--- config.mk ---
export PLATFORM = asap7
export DESIGN_NAME = rv32i_id_stage_flat
export DESIGN_NICKNAME = d
export VERILOG_FILES = /design/src/rtl/rv32i_pkg.sv /design/src/rtl/rv32i_id_stage_if.sv /design/src/rtl/rv32i_fwd_mux.sv /design/src/rtl/rv32i_id_stage.sv /design/src/flat_wrapper.sv
export SDC_FILE = /design/constraint.sdc
export NUM_CORES = 1
export LEC_CHECK = 0
export BUFFER_PORTS_ARGS = -buffer_cell BUFx4_ASAP7_75t_R
export CORE_MARGIN = 2
export CORE_UTILIZATION = 55
export CORNER = WC
export DETAILED_ROUTE_END_ITERATION = 10
export PLACE_DENSITY_LB_ADDON = 0.12
export SETUP_SLACK_MARGIN = 5.0
export SLEW_MARGIN = 20
export SYNTH_ARGS = -nofsm -noshare
export SYNTH_HDL_FRONTEND = slang
export SYNTH_SLANG_ARGS = --single-unit
--- constraint.sdc ---
# times in ps, capacitances in fF
create_clock -name clk -period 2670 [get_ports clk]
set_input_delay 133.5 -clock clk [delete_from_list [all_inputs] [get_ports clk]]
set_output_delay 133.5 -clock clk [all_outputs]
set_load 0.5 [all_outputs]
--- src/rtl/rv32i_pkg.sv ---
// Shared definitions for the RV32I decode stage.
// Holds:
//   - major opcode constants
//   - the canonical NOP encoding (ADDI x0, x0, 0)
//   - the decode FSM state type
//   - immediate-extraction helpers
// Each helper returns a 32-bit sign-extended immediate.
package rv32i_pkg;

    localparam logic [6:0] OpLui    = 7'b0110111;
    localparam logic [6:0] OpAuipc  = 7'b0010111;
    localparam logic [6:0] OpJal    = 7'b1101111;
    localparam logic [6:0] OpJalr   = 7'b1100111;
    localparam logic [6:0] OpBranch = 7'b1100011;
    localparam logic [6:0] OpLoad   = 7'b0000011;
    localparam logic [6:0] OpStore  = 7'b0100011;
    localparam logic [6:0] OpImm    = 7'b0010011;
    localparam logic [6:0] OpReg    = 7'b0110011;
    localparam logic [6:0] OpFence  = 7'b0001111;
    localparam logic [6:0] OpSystem = 7'b1110011;

    localparam logic [31:0] NopInstr = 32'h0000_0013;

    typedef enum logic [1:0] {
        StRun,
        StFlush,
        StHalt
    } id_state_e;

    function automatic logic [31:0] imm_i(input logic [31:0] iw);
        return {{20{iw[31]}}, iw[31:20]};
    endfunction

    function automatic logic [31:0] imm_b(input logic [31:0] iw);
        return {{19{iw[31]}}, iw[31], iw[7], iw[30:25], iw[11:8], 1'b0};
    endfunction

    function automatic logic [31:0] imm_j(input logic [31:0] iw);
        return {{11{iw[31]}}, iw[31], iw[19:12], iw[20], iw[30:21], 1'b0};
    endfunction

endpackage

--- src/rtl/rv32i_id_stage_if.sv ---
// Fetch/EX-facing bus of the decode stage.
//
// Fetch side:
//   iw_in, pc_in, in_valid, in_ready   instruction handshake
//   jump_enable, jump_addr             redirect back to fetch
//
// EX side:
//   out_valid, out_ready               issue handshake
//   iw_out, pc_out, rs1/rs2_data_out   issued payload
//   wb_reg, wb_en_out                  writeback information
//
// Modports:
//   slave   the decode stage itself
//   master  its environment (fetch and EX)
interface rv32i_id_stage_if #(
    parameter int unsigned XLEN = 32
);
    logic [31:0]     iw_in;
    logic [XLEN-1:0] pc_in;
    logic            in_valid;
    logic            in_ready;
    logic            jump_enable;
    logic [XLEN-1:0] jump_addr;
    logic            out_valid;
    logic            out_ready;
    logic [31:0]     iw_out;
    logic [XLEN-1:0] pc_out;
    logic [XLEN-1:0] rs1_data_out;
    logic [XLEN-1:0] rs2_data_out;
    logic [4:0]      wb_reg;
    logic            wb_en_out;

    modport master (
        output iw_in, pc_in, in_valid, out_ready,
        input  in_ready, jump_enable, jump_addr, out_valid, iw_out, pc_out,
               rs1_data_out, rs2_data_out, wb_reg, wb_en_out
    );

    modport slave (
        input  iw_in, pc_in, in_valid, out_ready,
        output in_ready, jump_enable, jump_addr, out_valid, iw_out, pc_out,
               rs1_data_out, rs2_data_out, wb_reg, wb_en_out
    );
endinterface

--- src/rtl/rv32i_fwd_mux.sv ---
// Operand select for one source register.
// Among enabled forwarding sources whose register matches rs, the lowest index wins.
// Otherwise the register-file value passes through. x0 always takes the register-file value.
//
// Ports:
//   rs         source register number
//   rf_data    register-file read data
//   df_enable  per-source valid
//   df_reg     per-source register, packed 5 bits each
//   df_data    per-source data, packed XLEN bits each
//   sel_data   selected operand
module rv32i_fwd_mux #(
    parameter int unsigned XLEN    = 32,
    parameter int unsigned NUM_FWD = 3
) (
    input  logic [4:0]            rs,
    input  logic [XLEN-1:0]       rf_data,
    input  logic [NUM_FWD-1:0]    df_enable,
    input  logic [5*NUM_FWD-1:0]  df_reg,
    input  logic [XLEN*NUM_FWD-1:0] df_data,
    output logic [XLEN-1:0]       sel_data
);

    always_comb begin
        sel_data = rf_data;
        if (rs != 5'd0) begin
            // Walk from the lowest priority up so the lowest index is written last.
            for (int i = int'(NUM_FWD) - 1; i >= 0; i--) begin
                if (df_enable[i] && (df_reg[5*i +: 5] == rs)) begin
                    sel_data = df_data[XLEN*i +: XLEN];
                end
            end
        end
    end

endmodule

--- src/rtl/rv32i_id_stage.sv ---
// RV32I instruction decode stage.
// Functions:
//   - reads source registers and applies operand forwarding
//   - detects load-use hazards and inserts a bubble for them
//   - resolves jumps and branches
//   - squashes wrong-path instructions after a taken jump
//   - halts after a SYSTEM instruction
//
// Ports:
//   clk, reset            clock, asynchronous active-high reset
//   bus                   fetch/EX handshake and issued payload (slave side)
//   rs1_reg, rs2_reg      register-file read addresses
//   rs1_data_in, rs2_data_in  register-file read data
//   df_enable, df_reg, df_data  forwarding sources; index 0 has highest priority
//   ex_is_load, ex_rd     load currently in EX
//   halted                sticky halt indicator
module rv32i_id_stage
    import rv32i_pkg::*;
#(
    parameter int unsigned XLEN        = 32,
    parameter int unsigned NUM_FWD     = 3,
    parameter int unsigned FLUSH_DEPTH = 1
) (
    input  logic                    clk,
    input  logic                    reset,
    rv32i_id_stage_if.slave         bus,
    output logic [4:0]              rs1_reg,
    output logic [4:0]              rs2_reg,
    input  logic [XLEN-1:0]         rs1_data_in,
    input  logic [XLEN-1:0]         rs2_data_in,
    input  logic [NUM_FWD-1:0]      df_enable,
    input  logic [5*NUM_FWD-1:0]    df_reg,
    input  logic [XLEN*NUM_FWD-1:0] df_data,
    input  logic                    ex_is_load,
    input  logic [4:0]              ex_rd,
    output logic                    halted
);

    localparam int unsigned CntW = (FLUSH_DEPTH > 1) ? $clog2(FLUSH_DEPTH + 1) : 1;

    id_state_e       state_q, state_d;
    logic [CntW-1:0] cnt_q, cnt_d;
    logic            halted_q, halted_d;
    logic            out_valid_q, out_valid_d;
    logic [31:0]     iw_q, iw_d;
    logic [XLEN-1:0] pc_q, pc_d;
    logic [XLEN-1:0] rs1_q, rs1_d;
    logic [XLEN-1:0] rs2_q, rs2_d;
    logic [4:0]      wb_reg_q, wb_reg_d;
    logic            wb_en_q, wb_en_d;

    logic [6:0]      opcode;
    logic [2:0]      funct3;
    logic [4:0]      rd;
    logic [XLEN-1:0] rs1_fwd, rs2_fwd;
    logic            uses_rs1, uses_rs2, writes_rd;
    logic            hazard, xfer, taken, br_taken;
    logic [XLEN-1:0] target;

    assign opcode  = bus.iw_in[6:0];
    assign funct3  = bus.iw_in[14:12];
    assign rd      = bus.iw_in[11:7];
    assign rs1_reg = bus.iw_in[19:15];
    assign rs2_reg = bus.iw_in[24:20];

    rv32i_fwd_mux #(
        .XLEN    (XLEN),
        .NUM_FWD (NUM_FWD)
    ) u_fwd_rs1 (
        .rs        (rs1_reg),
        .rf_data   (rs1_data_in),
        .df_enable (df_enable),
        .df_reg    (df_reg),
        .df_data   (df_data),
        .sel_data  (rs1_fwd)
    );

    rv32i_fwd_mux #(
        .XLEN    (XLEN),
        .NUM_FWD (NUM_FWD)
    ) u_fwd_rs2 (
        .rs        (rs2_reg),
        .rf_data   (rs2_data_in),
        .df_enable (df_enable),
        .df_reg    (df_reg),
        .df_data   (df_data),
        .sel_data  (rs2_fwd)
    );

    // Opcode-dependent register usage.
    always_comb begin
        uses_rs1  = 1'b0;
        uses_rs2  = 1'b0;
        writes_rd = 1'b0;
        case (opcode)
            OpLui, OpAuipc, OpJal: writes_rd = 1'b1;
            OpJalr, OpLoad, OpImm: begin
                uses_rs1  = 1'b1;
                writes_rd = 1'b1;
            end
            OpReg: begin
                uses_rs1  = 1'b1;
                uses_rs2  = 1'b1;
                writes_rd = 1'b1;
            end
            OpBranch, OpStore: begin
                uses_rs1 = 1'b1;
                uses_rs2 = 1'b1;
            end
            default: ;
        endcase
    end

    // Squashed instructions in FLUSH never reach EX, so only RUN needs the interlock.
    assign hazard = (state_q == StRun) && ex_is_load && (ex_rd != 5'd0) &&
                    ((uses_rs1 && (ex_rd == rs1_reg)) || (uses_rs2 && (ex_rd == rs2_reg)));

    assign bus.in_ready = bus.out_ready && (state_q != StHalt) && !hazard;
    assign xfer         = bus.in_valid && bus.in_ready;

    always_comb begin
        unique case (funct3)
            3'b000:  br_taken = (rs1_fwd == rs2_fwd);
            3'b001:  br_taken = (rs1_fwd != rs2_fwd);
            3'b100:  br_taken = ($signed(rs1_fwd) <  $signed(rs2_fwd));
            3'b101:  br_taken = ($signed(rs1_fwd) >= $signed(rs2_fwd));
            3'b110:  br_taken = (rs1_fwd <  rs2_fwd);
            3'b111:  br_taken = (rs1_fwd >= rs2_fwd);
            default: br_taken = 1'b0;
        endcase
    end

    always_comb begin
        taken  = 1'b0;
        target = bus.pc_in;
        case (opcode)
            OpJal: begin
                taken  = 1'b1;
                target = bus.pc_in + XLEN'($signed(imm_j(bus.iw_in)));
            end
            OpJalr: begin
                taken  = 1'b1;
                target = (rs1_fwd + XLEN'($signed(imm_i(bus.iw_in)))) & ~XLEN'(1);
            end
            OpBranch: begin
                taken  = br_taken;
                target = bus.pc_in + XLEN'($signed(imm_b(bus.iw_in)));
            end
            default: ;
        endcase
    end

    assign bus.jump_enable = xfer && (state_q == StRun) && taken;
    assign bus.jump_addr   = bus.jump_enable ? target : bus.pc_in;

    always_comb begin
        state_d     = state_q;
        cnt_d       = cnt_q;
        halted_d    = halted_q;
        out_valid_d = out_valid_q;
        iw_d        = iw_q;
        pc_d        = pc_q;
        rs1_d       = rs1_q;
        rs2_d       = rs2_q;
        wb_reg_d    = wb_reg_q;
        wb_en_d     = wb_en_q;

        // With EX stalled, everything holds.
        if (bus.out_ready) begin
            // Idle issue slot: nothing valid goes to EX.
            out_valid_d = 1'b0;
            iw_d        = NopInstr;
            wb_reg_d    = 5'd0;
            wb_en_d     = 1'b0;

            unique case (state_q)
                StRun: begin
                    if (hazard && bus.in_valid) begin
                        out_valid_d = 1'b1;
                    end else if (xfer) begin
                        out_valid_d = 1'b1;
                        iw_d        = bus.iw_in;
                        pc_d        = bus.pc_in;
                        rs1_d       = rs1_fwd;
                        rs2_d       = rs2_fwd;
                        wb_reg_d    = rd;
                        wb_en_d     = writes_rd && (rd != 5'd0);
                        if (taken && (FLUSH_DEPTH > 0)) begin
                            state_d = StFlush;
                            cnt_d   = CntW'(FLUSH_DEPTH);
                        end else if (opcode == OpSystem) begin
                            state_d  = StHalt;
                            halted_d = 1'b1;
                        end
                    end
                end
                StFlush: begin
                    if (xfer) begin
                        out_valid_d = 1'b1;
                        pc_d        = bus.pc_in;
                        if (cnt_q <= CntW'(1)) begin
                            state_d = StRun;
                            cnt_d   = '0;
                        end else begin
                            cnt_d = cnt_q - CntW'(1);
                        end
                    end
                end
                StHalt: out_valid_d = 1'b1;
                default: state_d = StRun;
            endcase
        end
    end

    always_ff @(posedge clk or posedge reset) begin
        if (reset) begin
            state_q     <= StRun;
            cnt_q       <= '0;
            halted_q    <= 1'b0;
            out_valid_q <= 1'b0;
            iw_q        <= NopInstr;
            pc_q        <= '0;
            rs1_q       <= '0;
            rs2_q       <= '0;
            wb_reg_q    <= 5'd0;
            wb_en_q     <= 1'b0;
        end else begin
            state_q     <= state_d;
            cnt_q       <= cnt_d;
            halted_q    <= halted_d;
            out_valid_q <= out_valid_d;
            iw_q        <= iw_d;
            pc_q        <= pc_d;
            rs1_q       <= rs1_d;
            rs2_q       <= rs2_d;
            wb_reg_q    <= wb_reg_d;
            wb_en_q     <= wb_en_d;
        end
    end

    assign bus.out_valid    = out_valid_q;
    assign bus.iw_out       = iw_q;
    assign bus.pc_out       = pc_q;
    assign bus.rs1_data_out = rs1_q;
    assign bus.rs2_data_out = rs2_q;
    assign bus.wb_reg       = wb_reg_q;
    assign bus.wb_en_out    = wb_en_q;
    assign halted           = halted_q;

endmodule

--- src/flat_wrapper.sv ---
// flat-port wrapper written by rule: the top's interface ports become plain ports
module rv32i_id_stage_flat import rv32i_pkg::*;
#(
    parameter int unsigned XLEN        = 32,
    parameter int unsigned NUM_FWD     = 3,
    parameter int unsigned FLUSH_DEPTH = 1
)
  (clk, reset, rs1_reg, rs2_reg, rs1_data_in, rs2_data_in, df_enable, df_reg, df_data, ex_is_load, ex_rd, halted, bus_iw_in, bus_pc_in, bus_in_valid, bus_out_ready, bus_in_ready, bus_jump_enable, bus_jump_addr, bus_out_valid, bus_iw_out, bus_pc_out, bus_rs1_data_out, bus_rs2_data_out, bus_wb_reg, bus_wb_en_out);
  rv32i_id_stage_if #(.XLEN(XLEN)) bus_i ();
  input  logic clk;
  input  logic reset;
  output logic [4:0] rs1_reg;
  output logic [4:0] rs2_reg;
  input  logic [XLEN-1:0] rs1_data_in;
  input  logic [XLEN-1:0] rs2_data_in;
  input  logic [NUM_FWD-1:0] df_enable;
  input  logic [5*NUM_FWD-1:0] df_reg;
  input  logic [XLEN*NUM_FWD-1:0] df_data;
  input  logic ex_is_load;
  input  logic [4:0] ex_rd;
  output logic halted;
  input wire logic [$bits(bus_i.iw_in)-1:0] bus_iw_in;
  input wire logic [$bits(bus_i.pc_in)-1:0] bus_pc_in;
  input wire logic [$bits(bus_i.in_valid)-1:0] bus_in_valid;
  input wire logic [$bits(bus_i.out_ready)-1:0] bus_out_ready;
  output wire logic [$bits(bus_i.in_ready)-1:0] bus_in_ready;
  output wire logic [$bits(bus_i.jump_enable)-1:0] bus_jump_enable;
  output wire logic [$bits(bus_i.jump_addr)-1:0] bus_jump_addr;
  output wire logic [$bits(bus_i.out_valid)-1:0] bus_out_valid;
  output wire logic [$bits(bus_i.iw_out)-1:0] bus_iw_out;
  output wire logic [$bits(bus_i.pc_out)-1:0] bus_pc_out;
  output wire logic [$bits(bus_i.rs1_data_out)-1:0] bus_rs1_data_out;
  output wire logic [$bits(bus_i.rs2_data_out)-1:0] bus_rs2_data_out;
  output wire logic [$bits(bus_i.wb_reg)-1:0] bus_wb_reg;
  output wire logic [$bits(bus_i.wb_en_out)-1:0] bus_wb_en_out;
  assign bus_i.iw_in = bus_iw_in;
  assign bus_i.pc_in = bus_pc_in;
  assign bus_i.in_valid = bus_in_valid;
  assign bus_i.out_ready = bus_out_ready;
  assign bus_in_ready = bus_i.in_ready;
  assign bus_jump_enable = bus_i.jump_enable;
  assign bus_jump_addr = bus_i.jump_addr;
  assign bus_out_valid = bus_i.out_valid;
  assign bus_iw_out = bus_i.iw_out;
  assign bus_pc_out = bus_i.pc_out;
  assign bus_rs1_data_out = bus_i.rs1_data_out;
  assign bus_rs2_data_out = bus_i.rs2_data_out;
  assign bus_wb_reg = bus_i.wb_reg;
  assign bus_wb_en_out = bus_i.wb_en_out;
  rv32i_id_stage #(.XLEN(XLEN), .NUM_FWD(NUM_FWD), .FLUSH_DEPTH(FLUSH_DEPTH)) u_core (.clk(clk), .reset(reset), .bus(bus_i), .rs1_reg(rs1_reg), .rs2_reg(rs2_reg), .rs1_data_in(rs1_data_in), .rs2_data_in(rs2_data_in), .df_enable(df_enable), .df_reg(df_reg), .df_data(df_data), .ex_is_load(ex_is_load), .ex_rd(ex_rd), .halted(halted));
endmodule
==> summary.txt, run 1 <==
Synth
  • Netlist area before placement: approximately 250 um^2
  • Number of warnings reported in the yosys synthesis log: 1
  • Fraction of post-synthesis cell area in the top cell type by area: 0.198
  • Dominant cells by area after synthesis: DFFASRHQNx1_ASAP7_75t_R, OA21x2_ASAP7_75t_R, XNOR2x2_ASAP7_75t_R
  • Portion of the post-synthesis area used by sequential elements: 0.198
  • Gate Count Post-Synth: roughly 2100
  • Main flop type after synthesis: DFFASRHQNx1_ASAP7_75t_R
  • Count of state elements after synthesis: 133
  • Number of different library cells in the post-synthesis netlist: 63
  • Most area-hungry cell type in the Yosys netlist: DFFASRHQNx1_ASAP7_75t_R
  • Async set-reset flop share out of synthesis: 1.00
  • Avg Cell Area, Syn: between 0.1 and 0.15 um^2

CTS
  • Clock tree root driver cell: BUFx8_ASAP7_75t_R
  • Clk sinks: roughly 130
  • Clock transition at the register clock pins on the worst setup and hold paths after CTS: about 20 ps
  • Skew-Pair Late Insertion Delay: approximately 120 ps
  • Post-cts gate resize count: 0
  • Post-CTS Repair Setup Buffers: 0
  • CTS H-Tree Depth: 4
  • Maximum clock insertion buffer count: 2
  • CTS Hold Buffers Added: 0
  • Number of buffers inserted during clock tree synthesis: 17
  • TritonCTS clock tree: done

Setup path
  • Launching element type of the critical path: input pin
  • Worst setup EP type: primary output
  • Crit path buffers/inverters: 4
  • Worst-path maximum fanout: 34
  • Delay contributed by the slowest stage of the critical path: 119 ps
  • Cells along the critical path: BUFx4, XOR2x1, AO221x1, OR3x1, BUFx2, OA211x2, AOI21x1, XNOR2x2, OR3x1, OR4x1, OR4x1, OR3x1, OA211x2, AOI211x1, NOR3x2, INVx5, OAI21x1, AO22x1, BUFx4
  • Library cell contributing the largest single delay on the critical path: OR3x1_ASAP7_75t_R
  • Type of the worst setup path: in2out
  • Most repeated library cell on the critical path: OR3x1_ASAP7_75t_R
  • CP top delay family: simple AND/OR/NAND/NOR gates
  • Arrival time at the worst endpoint: 1386 ps
  • Critical path data required time: ~2500 ps

Route
  • Average wire per standard cell: approximately 3.4 um
  • DR vias: about 24000
  • Post-Route WL: approximately 9.1 mm
  • Number of violations reported at the end of detailed-routing iteration 0: about 670
  • Vias per Instance: roughly 9
  • Detailed Routing Iterations Pass 1: 6
  • Antenna Nets Post-Route: 0
  • DRC violations left: 0

Job
  • Max-cap viol count: 0

Floorplan
  • Placeable core region: around 460 um^2
  • Number of I/O pins: 432
  • Standard-cell rows: roughly 80
  • Vertical die dimension: 25.5 um
  • Initial standard-cell utilization of the core: 0.556
  • Die boundary width: between 20 and 30 um
  • Die Outline Area: 650 um^2

Timing
  • Final-report max-slew violation count: 0
  • Worst slew margin relative to its limit: 0.229
  • Least-Margin Pin Slew: around 250 ps
  • Final setup violation count: 0
  • Post-route fraction of the period consumed by the critical path: 0.569
  • Setup repair after global routing missed its margin: false
  • Worst Setup Slack, final: 1150 ps
  • Final Hold Vio Count: 0
  • Total negative slack: 0 ps
  • Clock period minus final worst setup slack: between 1500 and 2000 ps
  • Worst-case clock skew: approximately 12 ps
  • Achievable clock frequency: ~660 MHz

Power
  • Power density relative to cell area: 761 mW/mm^2
  • Switch share: 0.347
  • Combinational share of power: 0.497
  • Net Sw Power: about 80 uW
  • Peak supply drop: about 0.86 mV
  • Total Power Consumption: roughly 230 uW
  • Relative contribution of sequential cells to total power: 0.227
  • Internal power of the cells: 148 uW
  • Static leakage power: between 3000 and 4000 nW
  • Clock network fraction of total power: 0.276

Global routing
  • Largest net degree at the start of global routing: 92
  • First-pass GRT wire length: approximately 13 mm
  • Total routing usage reported by global routing: 0.161
  • Via count of the first global-routing pass: roughly 21000
  • Overflow left after global routing: 0

Finish
  • Cell Count, Final, Fillers Out: approximately 2700
  • Antenna diode instance count: 0
  • Layout area overhead: 19.5%
  • Nets: 2788
  • Share of final-layout standard cells stronger than drive strength 1: 0.502
  • Layout Utilization: 0.664
  • Number of filler cells placed in the layout: between 2000 and 3000

Placement
  • Gpl congestion: approximately 0.68
  • Worst setup slack before clock tree synthesis: between 1000 and 1500 ps
  • Buffers on Ports: roughly 430
  • Detailed placer's ending HPWL: about 7.3 mm
  • Inst Count DP: roughly 2700

Status
  • Run status: completed

Worst hold path
  • Worst hold path type: in2async
[final timing paths]
| check | startpoint | slack [ps] | cells past startpoint | end |
|---|---|---|---|---|
| min in group clk | bus_iw_in[8] | 65 | 2 | u_core.bus.wb_reg[1] |
| max in group asynchronous | reset | 2353 | 3 | u_core.bus.iw_out[4] |
| min | reset | 56 | 2 | u_core.bus.pc_out[0] |
| max reg2reg | u_core.state_q[0] | 2021 | 8 | u_core.state_q[0] |
| min reg2reg | u_core.bus.iw_out[4] | 87 | 1 | u_core.bus.iw_out[4] |
| max | bus_iw_in[17] | 1150 | 19 | bus_jump_addr[1] |
[Yosys cell counts (all sizes together), types with 47 or more instances]
cell	instances
AND2	150
OR4	48
XNOR2	106
INV	227
AO21	124
AO32	47
BUF	208
XOR2	58
AO22	53
AND3	59
OA211	73
OR3	137
OA21	198
OR2	78
AND4	55
NAND2	53
DFFASRHQN	133
[metrics by stage]
step	hold WS (ps)	cell area (um^2)
after floorplan	80.8	260
after CTS	50.5	302
final	55.8	304
after global placement	85.0	293
after global routing	54.5	304
after detailed placement	86.9	293
[kinds of logic (layout without fill, tap and decap cells)]
family | count (synthesis) | in the layout | synth area share
AND/OR/NAND/NOR | 684 | 684 | 0.256
AO/OA/AOI/OAI | 676 | 676 | 0.315
buffers and inverters | 435 | 723 | 0.108
XOR/XNOR | 164 | 164 | 0.104
flip-flops | 133 | 133 | 0.198
adder cells (fa/ha/maj) | 34 | 34 | 0.0181
other | 1 | 133 | 0.000172
[per-layer routing]
layer  GRT usage  vias to the layer above  wire length, um
M6             0                        0               18
M1             -                     8285                -
M3         0.301                     2551             4040
M2         0.346                    12700             2850
M4        0.0940                      378             1690
M7             0                        -                0
M5        0.0527                       12              516
[layout by cell type (no fill, tap or decap), drive strengths merged, types with 23 or more instances in the layout]
| master | Yosys | routed |
|---|---|---|
| AO221 | 39 | 39 |
| NAND2 | 53 | 53 |
| TIEHI | 1 | 133 |
| BUF | 208 | 481 |
| OR3 | 137 | 137 |
| XNOR2 | 106 | 106 |
| OR2 | 78 | 78 |
| INV | 227 | 236 |
| OA21 | 198 | 198 |
| OR5 | 28 | 28 |
| OAI21 | 23 | 23 |
| AND2 | 150 | 150 |
| NOR2 | 40 | 40 |
| AOI21 | 38 | 38 |
| AO22 | 53 | 53 |
| AO32 | 47 | 47 |
| OR4 | 48 | 48 |
| AND3 | 59 | 59 |
| AND4 | 55 | 55 |
| XOR2 | 58 | 58 |
| MAJ | 32 | 32 |
| AO21 | 124 | 124 |
| DFFASRHQN | 133 | 133 |
| OA211 | 73 | 73 |
[final cells by class]
cell class	count	area, um^2	share of cell area
Tap cell	158	4.61	0.0152
Inverter	227	10.2	0.0335
Tie cell	133	5.82	0.0191
Multi-Input combinational cell	1558	176	0.581
Clock buffer	17	5.31	0.0175
Timing Repair Buffer	464	48.0	0.158
Sequential cell	133	50.4	0.166
Clock inverter	15	3.12	0.0103
[power groups by stage]
stage,Sequential [mW],Clock (mW),Combinational [mW]
after floorplan,0.0534,0,0.0780
after global routing,0.0529,0.0658,0.119
after CTS,0.0526,0.0642,0.114
after global placement,0.0532,0,0.113
final,0.0525,0.0638,0.115
after detailed placement,0.0534,0,0.113
Note: power is estimated with default switching activity, not from simulation.
==> run 2, diff against run 1 <==
Settings changed: CORE_UTILIZATION 55 to 52.
Clock period 2670 ps to 1280 ps, I/O delays scaled along.
==> run 2 against run 1 <==
First-iteration DRC count decreased by 6.3%. Hold slack got worse by 47 ps. Sequential power grew 110%. Critical path depth is the same. Global-route usage decreased by 0.29 points. Critical endpoint is now bus_jump_addr[30]. Largest cell class unchanged.
==> summary.txt, run 2 (synthesized netlist as in run 1, its figures left out) <==
Timing
  • Clock period minus final worst setup slack: 1254 ps
  • Worst slew margin relative to its limit: 0.233
  • Worst-case clock skew: approximately 9.6 ps
  • Worst hold margin: around 9 ps
  • Achievable clock frequency: between 700 and 800 MHz
  • Post-route fraction of the period consumed by the critical path: 0.980
  • Setup repair after global routing missed its margin: false
  • Final setup violation count: 0
  • Total negative slack: 0 ps
  • Final Hold Vio Count: 0
  • Least-Margin Pin Slew: ~250 ps
  • Final-report max-slew violation count: 0

Route
  • DRC violations left: 0
  • Total M4 wirelength after detailed routing: 1.71 mm
  • Post-Route WL: about 9.4 mm
  • Antenna Nets Post-Route: 0
  • Vias per Instance: 8.83
  • Number of violations reported at the end of detailed-routing iteration 0: roughly 620
  • Average wire per standard cell: roughly 3.4 um
  • M3 Wirelength: between 4 and 5 mm
  • Detailed Routing Iterations Pass 1: 4
  • Sum of routed wire segments on M2: ~3.0 mm
  • DR vias: around 24000

Setup path
  • Worst setup EP type: primary output
  • Startpoint of the worst-slack reg-to-reg timing path: u_core.state_q[0]
  • Cells along the critical path: BUFx4, XOR2x2, OR4x1, BUFx2, OA21x2, OR3x1, AO21x1, XNOR2x2, AND5x1, NAND2x1, OR4x1, OR3x1, OA211x2, AOI211x1, NOR3x2, BUFx2, OR4x1, NAND3x1, BUFx4
  • Critical path data required time: ~1200 ps
  • FF-to-FF setup slack: around 440 ps
  • Arrival time at the worst endpoint: about 1200 ps
  • Most repeated library cell on the critical path: OR4x1_ASAP7_75t_R
  • Crit path buffers/inverters: 4
  • CP top delay family: simple AND/OR/NAND/NOR gates
  • Type of the worst setup path: in2out
  • Launching element type of the critical path: input pin
  • Worst r2r path cells: 7
  • Delay contributed by the slowest stage of the critical path: approximately 110 ps
  • Library cell contributing the largest single delay on the critical path: OR4x1_ASAP7_75t_R
  • End of the worst register-to-register path: u_core.bus.iw_out[30]
  • Worst-path maximum fanout: 18

Finish
  • Register area: 50.4 um^2
  • Share of final-layout standard cells stronger than drive strength 1: 0.509
  • Layout area overhead: 20.3%
  • Most common cell after layout, fill and taps aside: BUFx4_ASAP7_75t_R
  • Total area of multi-input combinational cells: roughly 180 um^2
  • Antenna diode instance count: 0
  • Nets: 2825
  • Highest-count cells in the layout ignoring fill and taps: BUFx4_ASAP7_75t_R, INVx1_ASAP7_75t_R, OA21x2_ASAP7_75t_R, AND2x2_ASAP7_75t_R, OR3x1_ASAP7_75t_R
  • Design area: ~310 um^2
  • Number of filler cells placed in the layout: around 2600

CTS
  • Maximum clock insertion buffer count: 2
  • TritonCTS clock tree: done
  • Clock tree root driver cell: BUFx8_ASAP7_75t_R
  • Clk sinks: 133
  • Skew-Pair Late Insertion Delay: around 120 ps
  • Number of buffers inserted during clock tree synthesis: 17
  • Clock transition at the register clock pins on the worst setup and hold paths after CTS: around 21 ps
  • CTS H-Tree Depth: 4

Floorplan
  • Number of I/O pins: 432
  • Die boundary width: roughly 26 um
  • Die Outline Area: about 700 um^2
  • Initial standard-cell utilization of the core: 0.528
  • Vertical die dimension: 26.1 um
  • Placeable core region: between 400 and 500 um^2
  • Standard-cell rows: 81

Placement
  • Placed instance area: 296 um^2
  • Buffers on Ports: 431
  • Detailed placer's ending HPWL: 7.64 mm
  • Gpl congestion: 0.660

Global routing
  • Largest net degree at the start of global routing: 94
  • Overflow left after global routing: 0
  • First-pass GRT wire length: approximately 13 mm
  • Total routing usage reported by global routing: 0.158
  • Via count of the first global-routing pass: between 20000 and 25000

Worst hold path
  • Worst hold path type: in2reg
  • Hold path start: bus_in_valid
  • End point of the most critical hold path: u_core.state_q[1]
  • Worst hold path cell count: 3

Power
  • Net Sw Power: about 170 uW
  • Relative contribution of sequential cells to total power: 0.226
  • Power density relative to cell area: around 1600 mW/mm^2
  • Static leakage power: around 3500 nW
  • Switch share: 0.353
  • Clock network fraction of total power: 0.280
  • Combinational share of power: 0.493
  • Peak supply drop: around 1.8 mV
  • Internal power of the cells: 309 uW

Job
  • Max-cap viol count: 0

Status
  • Run status: completed
==> run 2: cell count changes in the layout (fill, tap and decap cells not counted), moves of 2 or more <==
cell                      previous run  this run
INVx8_ASAP7_75t_R                    5         3
BUFx5_ASAP7_75t_R                    1         6
BUFx3_ASAP7_75t_R                    4         9
CKINVDCx5p33_ASAP7_75t_R             4         1
CKINVDCx6p67_ASAP7_75t_R             2         4
BUFx10_ASAP7_75t_R                   4         0
BUFx12f_ASAP7_75t_R                  4         0
BUFx2_ASAP7_75t_R                   17        50
==> run 2: final cells by class <==
class,count,share of cell area
Clock buffer,17,0.0173
Clock inverter,15,0.0108
Inverter,227,0.0334
Multi-Input combinational cell,1559,0.577
Sequential cell,133,0.165
Tap cell,162,0.0154
Tie cell,133,0.0190
Timing Repair Buffer,500,0.162
==> run 2: tightest hold or removal path, cell delays in order <==
cell and delay, ps:
BUFx4_ASAP7_75t_R 37, AOI21x1_ASAP7_75t_R 32, OAI21x1_ASAP7_75t_R 18
==> run 2: metrics by stage <==
step	power [mW]	setup slack, ps	instances	utilization
2_1_floorplan	0.271	172	2259	-
3_3_place_gp	0.345	37.3	2693	0.614
3_5_place_dp	0.347	31.8	2693	0.614
4_1_cts	0.483	31.1	2740	0.634
5_1_grt	0.497	11.6	2746	0.635
6_report	0.483	25.7	2746	0.635
==> run 2: how the worst max path moves through the flow <==
stage | slack (ps) | end | startpoint | cells after the start
floorplan | 172 | bus_jump_addr[29] | bus_iw_in[16] | 23
global placement | 37 | bus_jump_addr[3] | bus_iw_in[22] | 19
detailed placement | 32 | bus_jump_addr[3] | bus_iw_in[22] | 19
CTS | 31 | bus_jump_addr[6] | bus_iw_in[22] | 19
global route | 12 | bus_jump_addr[15] | bus_iw_in[22] | 19
finish | 26 | bus_jump_addr[30] | bus_iw_in[22] | 19
==> run 2: timing repair <==
| action | in CTS | in global routing |
|---|---|---|
| hold buffers | 15 | 0 |
| endpoints found under the hold margin | 22 | 0 |
| gates resized for setup | 0 | 2 |
| setup buffers | 0 | 3 |
| endpoints found under the setup margin | 0 | 10 |
==> run 2: metal layers <==
layer / vias up / share of wire / track usage
M2: 13000 / 0.32 / 0.341
M7: - / 0 / 0
M5: 4 / 0.052 / 0.0502
M3: 2492 / 0.44 / 0.296
M1: 8362 / - / -
M4: 371 / 0.18 / 0.0911
M6: 0 / 0.00032 / 0
==> run 2: power by group through the flow <==
stage / Sequential (mW) / Clock, mW / Combinational [mW]
3_3_place_gp: 0.111 / 0 / 0.234
6_report: 0.109 / 0.135 / 0.238
4_1_cts: 0.109 / 0.137 / 0.237
5_1_grt: 0.110 / 0.140 / 0.247
3_5_place_dp: 0.111 / 0 / 0.236
2_1_floorplan: 0.111 / 0 / 0.160
==> run 3, diff against run 2 <==
Settings changed: CORE_UTILIZATION 52 to 32, SETUP_SLACK_MARGIN 5.0 to 40.0.
==> run 3 against run 2 <==
First-iteration DRC count rose by 0.96%. Power increased by 1.2%. Sequential share of layout area is 0.20 points lower. Clock-buffer cell count up 3. Clock skew is 0.89 ps higher. Largest power group unchanged. Via count up 0.40%. Register-to-register slack improved by 91 ps. Flip-flop and latch count unchanged. Sequential power hardly changed. Critical path depth unchanged. Combinational power rose by 2%.
==> summary.txt, run 3 (synthesized netlist as in run 1, its figures left out) <==
Power
  • Total Power Consumption: 488 uW
  • Peak supply drop: around 1.1 mV
  • Power density relative to cell area: approximately 1600 mW/mm^2
  • Static leakage power: about 3500 nW

Timing
  • Worst Setup Slack, final: around 70 ps
  • Clock period minus final worst setup slack: around 1200 ps
  • Total negative slack: 0 ps
  • Final setup violation count: 0
  • Least-Margin Pin Slew: roughly 250 ps
  • Post-route fraction of the period consumed by the critical path: 0.945
  • Final Hold Vio Count: 0
  • Setup repair after global routing missed its margin: false
  • Worst-case clock skew: 10.5 ps
  • Worst slew margin relative to its limit: 0.233
  • Final-report max-slew violation count: 0
  • Achievable clock frequency: 827 MHz

Worst hold path
  • Worst hold path type: in2reg

Finish
  • Number of filler cells placed in the layout: between 4000 and 5000
  • Most common cell after layout, fill and taps aside: BUFx4_ASAP7_75t_R
  • Antenna diode instance count: 0
  • Highest-count cells in the layout ignoring fill and taps: BUFx4_ASAP7_75t_R, INVx1_ASAP7_75t_R, OA21x2_ASAP7_75t_R, AND2x2_ASAP7_75t_R, OR3x1_ASAP7_75t_R
  • Nets: 2844
  • Share of final-layout standard cells stronger than drive strength 1: 0.514
  • Layout area overhead: 21.8%
  • Design area: 310 um^2

CTS
  • CTS H-Tree Depth: 4
  • TritonCTS clock tree: done
  • Clock transition at the register clock pins on the worst setup and hold paths after CTS: 20 ps
  • Clock tree root driver cell: BUFx8_ASAP7_75t_R
  • Clk sinks: between 100 and 150
  • Number of buffers inserted during clock tree synthesis: 17
  • Skew-Pair Late Insertion Delay: between 100 and 150 ps
  • Maximum clock insertion buffer count: 2

Setup path
  • Delay contributed by the slowest stage of the critical path: 87 ps
  • Crit path buffers/inverters: 4
  • Library cell contributing the largest single delay on the critical path: OA211x2_ASAP7_75t_R
  • Launching element type of the critical path: input pin
  • Arrival time at the worst endpoint: 1146 ps
  • CP top delay family: simple AND/OR/NAND/NOR gates
  • Worst-path maximum fanout: 14
  • Worst setup EP type: primary output
  • Type of the worst setup path: in2out
  • Cells along the critical path: BUFx4, XOR2x2, OR4x1, OR2x2, BUFx2, OR4x2, OA211x2, XNOR2x2, AND5x2, NAND2x1, OR4x1, OR3x1, OA211x2, AOI211x1, NOR3x2, BUFx2, AO221x2, OA21x2, BUFx4
  • Critical path data required time: around 1200 ps

Global routing
  • First-pass GRT wire length: 14.5 mm
  • Overflow left after global routing: 0
  • Via count of the first global-routing pass: a little over 20000
  • Total routing usage reported by global routing: 0.118
  • Largest net degree at the start of global routing: 70

Route
  • Vias per Instance: around 8.5
  • Total M4 wirelength after detailed routing: between 1 and 1.5 mm
  • Average wire per standard cell: between 3 and 4 um
  • Number of violations reported at the end of detailed-routing iteration 0: between 600 and 700
  • DR vias: 24300
  • Sum of routed wire segments on M2: roughly 3.9 mm
  • Antenna Nets Post-Route: 0
  • Post-Route WL: ~11 mm
  • M3 Wirelength: between 4 and 5 mm
  • DRC violations left: 0
  • Detailed Routing Iterations Pass 1: 5
  • Topmost layer with routed signal wires: M7

Placement
  • Buffers on Ports: around 430
  • Placed instance area: 300 um^2
  • Detailed placer's ending HPWL: ~8.8 mm
  • Gpl congestion: about 0.64
  • Worst setup slack before clock tree synthesis: ~46 ps

Job
  • Max-cap viol count: 0

Status
  • Run status: completed

Floorplan
  • Vertical die dimension: ~32 um
  • Die boundary width: 32.2 um
  • Die Outline Area: approximately 0.0010 mm^2
  • Initial standard-cell utilization of the core: 0.325
  • Placeable core region: 782 um^2
  • Standard-cell rows: 103
  • Number of I/O pins: approximately 430
==> run 3: final timing paths <==
path,endpoint,slack (ps),start,cells after the start
min reg2reg,u_core.bus.out_valid,86,u_core.bus.out_valid,1
min,u_core.bus.iw_out[3],11,bus_iw_in[3],2
min in group asynchronous,u_core.bus.rs1_data_out[3],28,reset,3
max reg2reg,u_core.bus.rs1_data_out[0],534,u_core.state_q[0],7
max,bus_jump_addr[4],70,bus_iw_in[19],19
max in group asynchronous,u_core.bus.iw_out[25],965,reset,5
==> run 3: layer usage <==
metal  GRT usage  up-vias
M1             -     8400
M2         0.267    13500
M3         0.224     2144
M4        0.0531      340
M5        0.0346        4
M6      0.000468        2
M7      0.000429        -
==> run 3: area by class of cell <==
class	instances	area, um^2	area share
multi-input combinational	1558	176	0.569
timing repair buffer	520	51.4	0.166
sequential	133	50.4	0.163
inverter	227	10.2	0.0329
tap	258	7.52	0.0243
clock buffer	20	5.92	0.0191
tie	133	5.82	0.0188
clock inverter	12	2.11	0.00683
==> run 3: power by group <==
group	internal (mW)	switching, mW	leakage (nW)
clock	0.0829	0.0529	151
sequential	0.104	0.00434	336
combinational	0.127	0.113	3020
==> run 3: repair_timing <==
| item | 4_1_cts | 5_1_grt |
|---|---|---|
| setup endpoints to repair | 0 | 27 |
| gates resized for setup | 0 | 4 |
| setup buffers | 0 | 3 |
| hold buffers | 17 | 1 |
| endpoints found under the hold margin | 17 | 1 |
==> run 3: worst reg2reg max path, stage delays in order, from the launching register on <==
cell,delay (ps)
DFFASRHQNx1_ASAP7_75t_R,79
BUFx2_ASAP7_75t_R,104
AND5x1_ASAP7_75t_R,112
OR4x2_ASAP7_75t_R,48
BUFx5_ASAP7_75t_R,91
BUFx2_ASAP7_75t_R,150
OR3x1_ASAP7_75t_R,86
OA21x2_ASAP7_75t_R,43
==> run 3: per-stage QoR <==
step,util,std cells,hold slack [ps]
global route,0.396,2861,6.43
finish,0.396,2861,11.2
CTS,0.395,2855,0.208
global placement,0.383,2806,85.2
detailed placement,0.383,2806,85.7
floorplan,-,2259,79.6
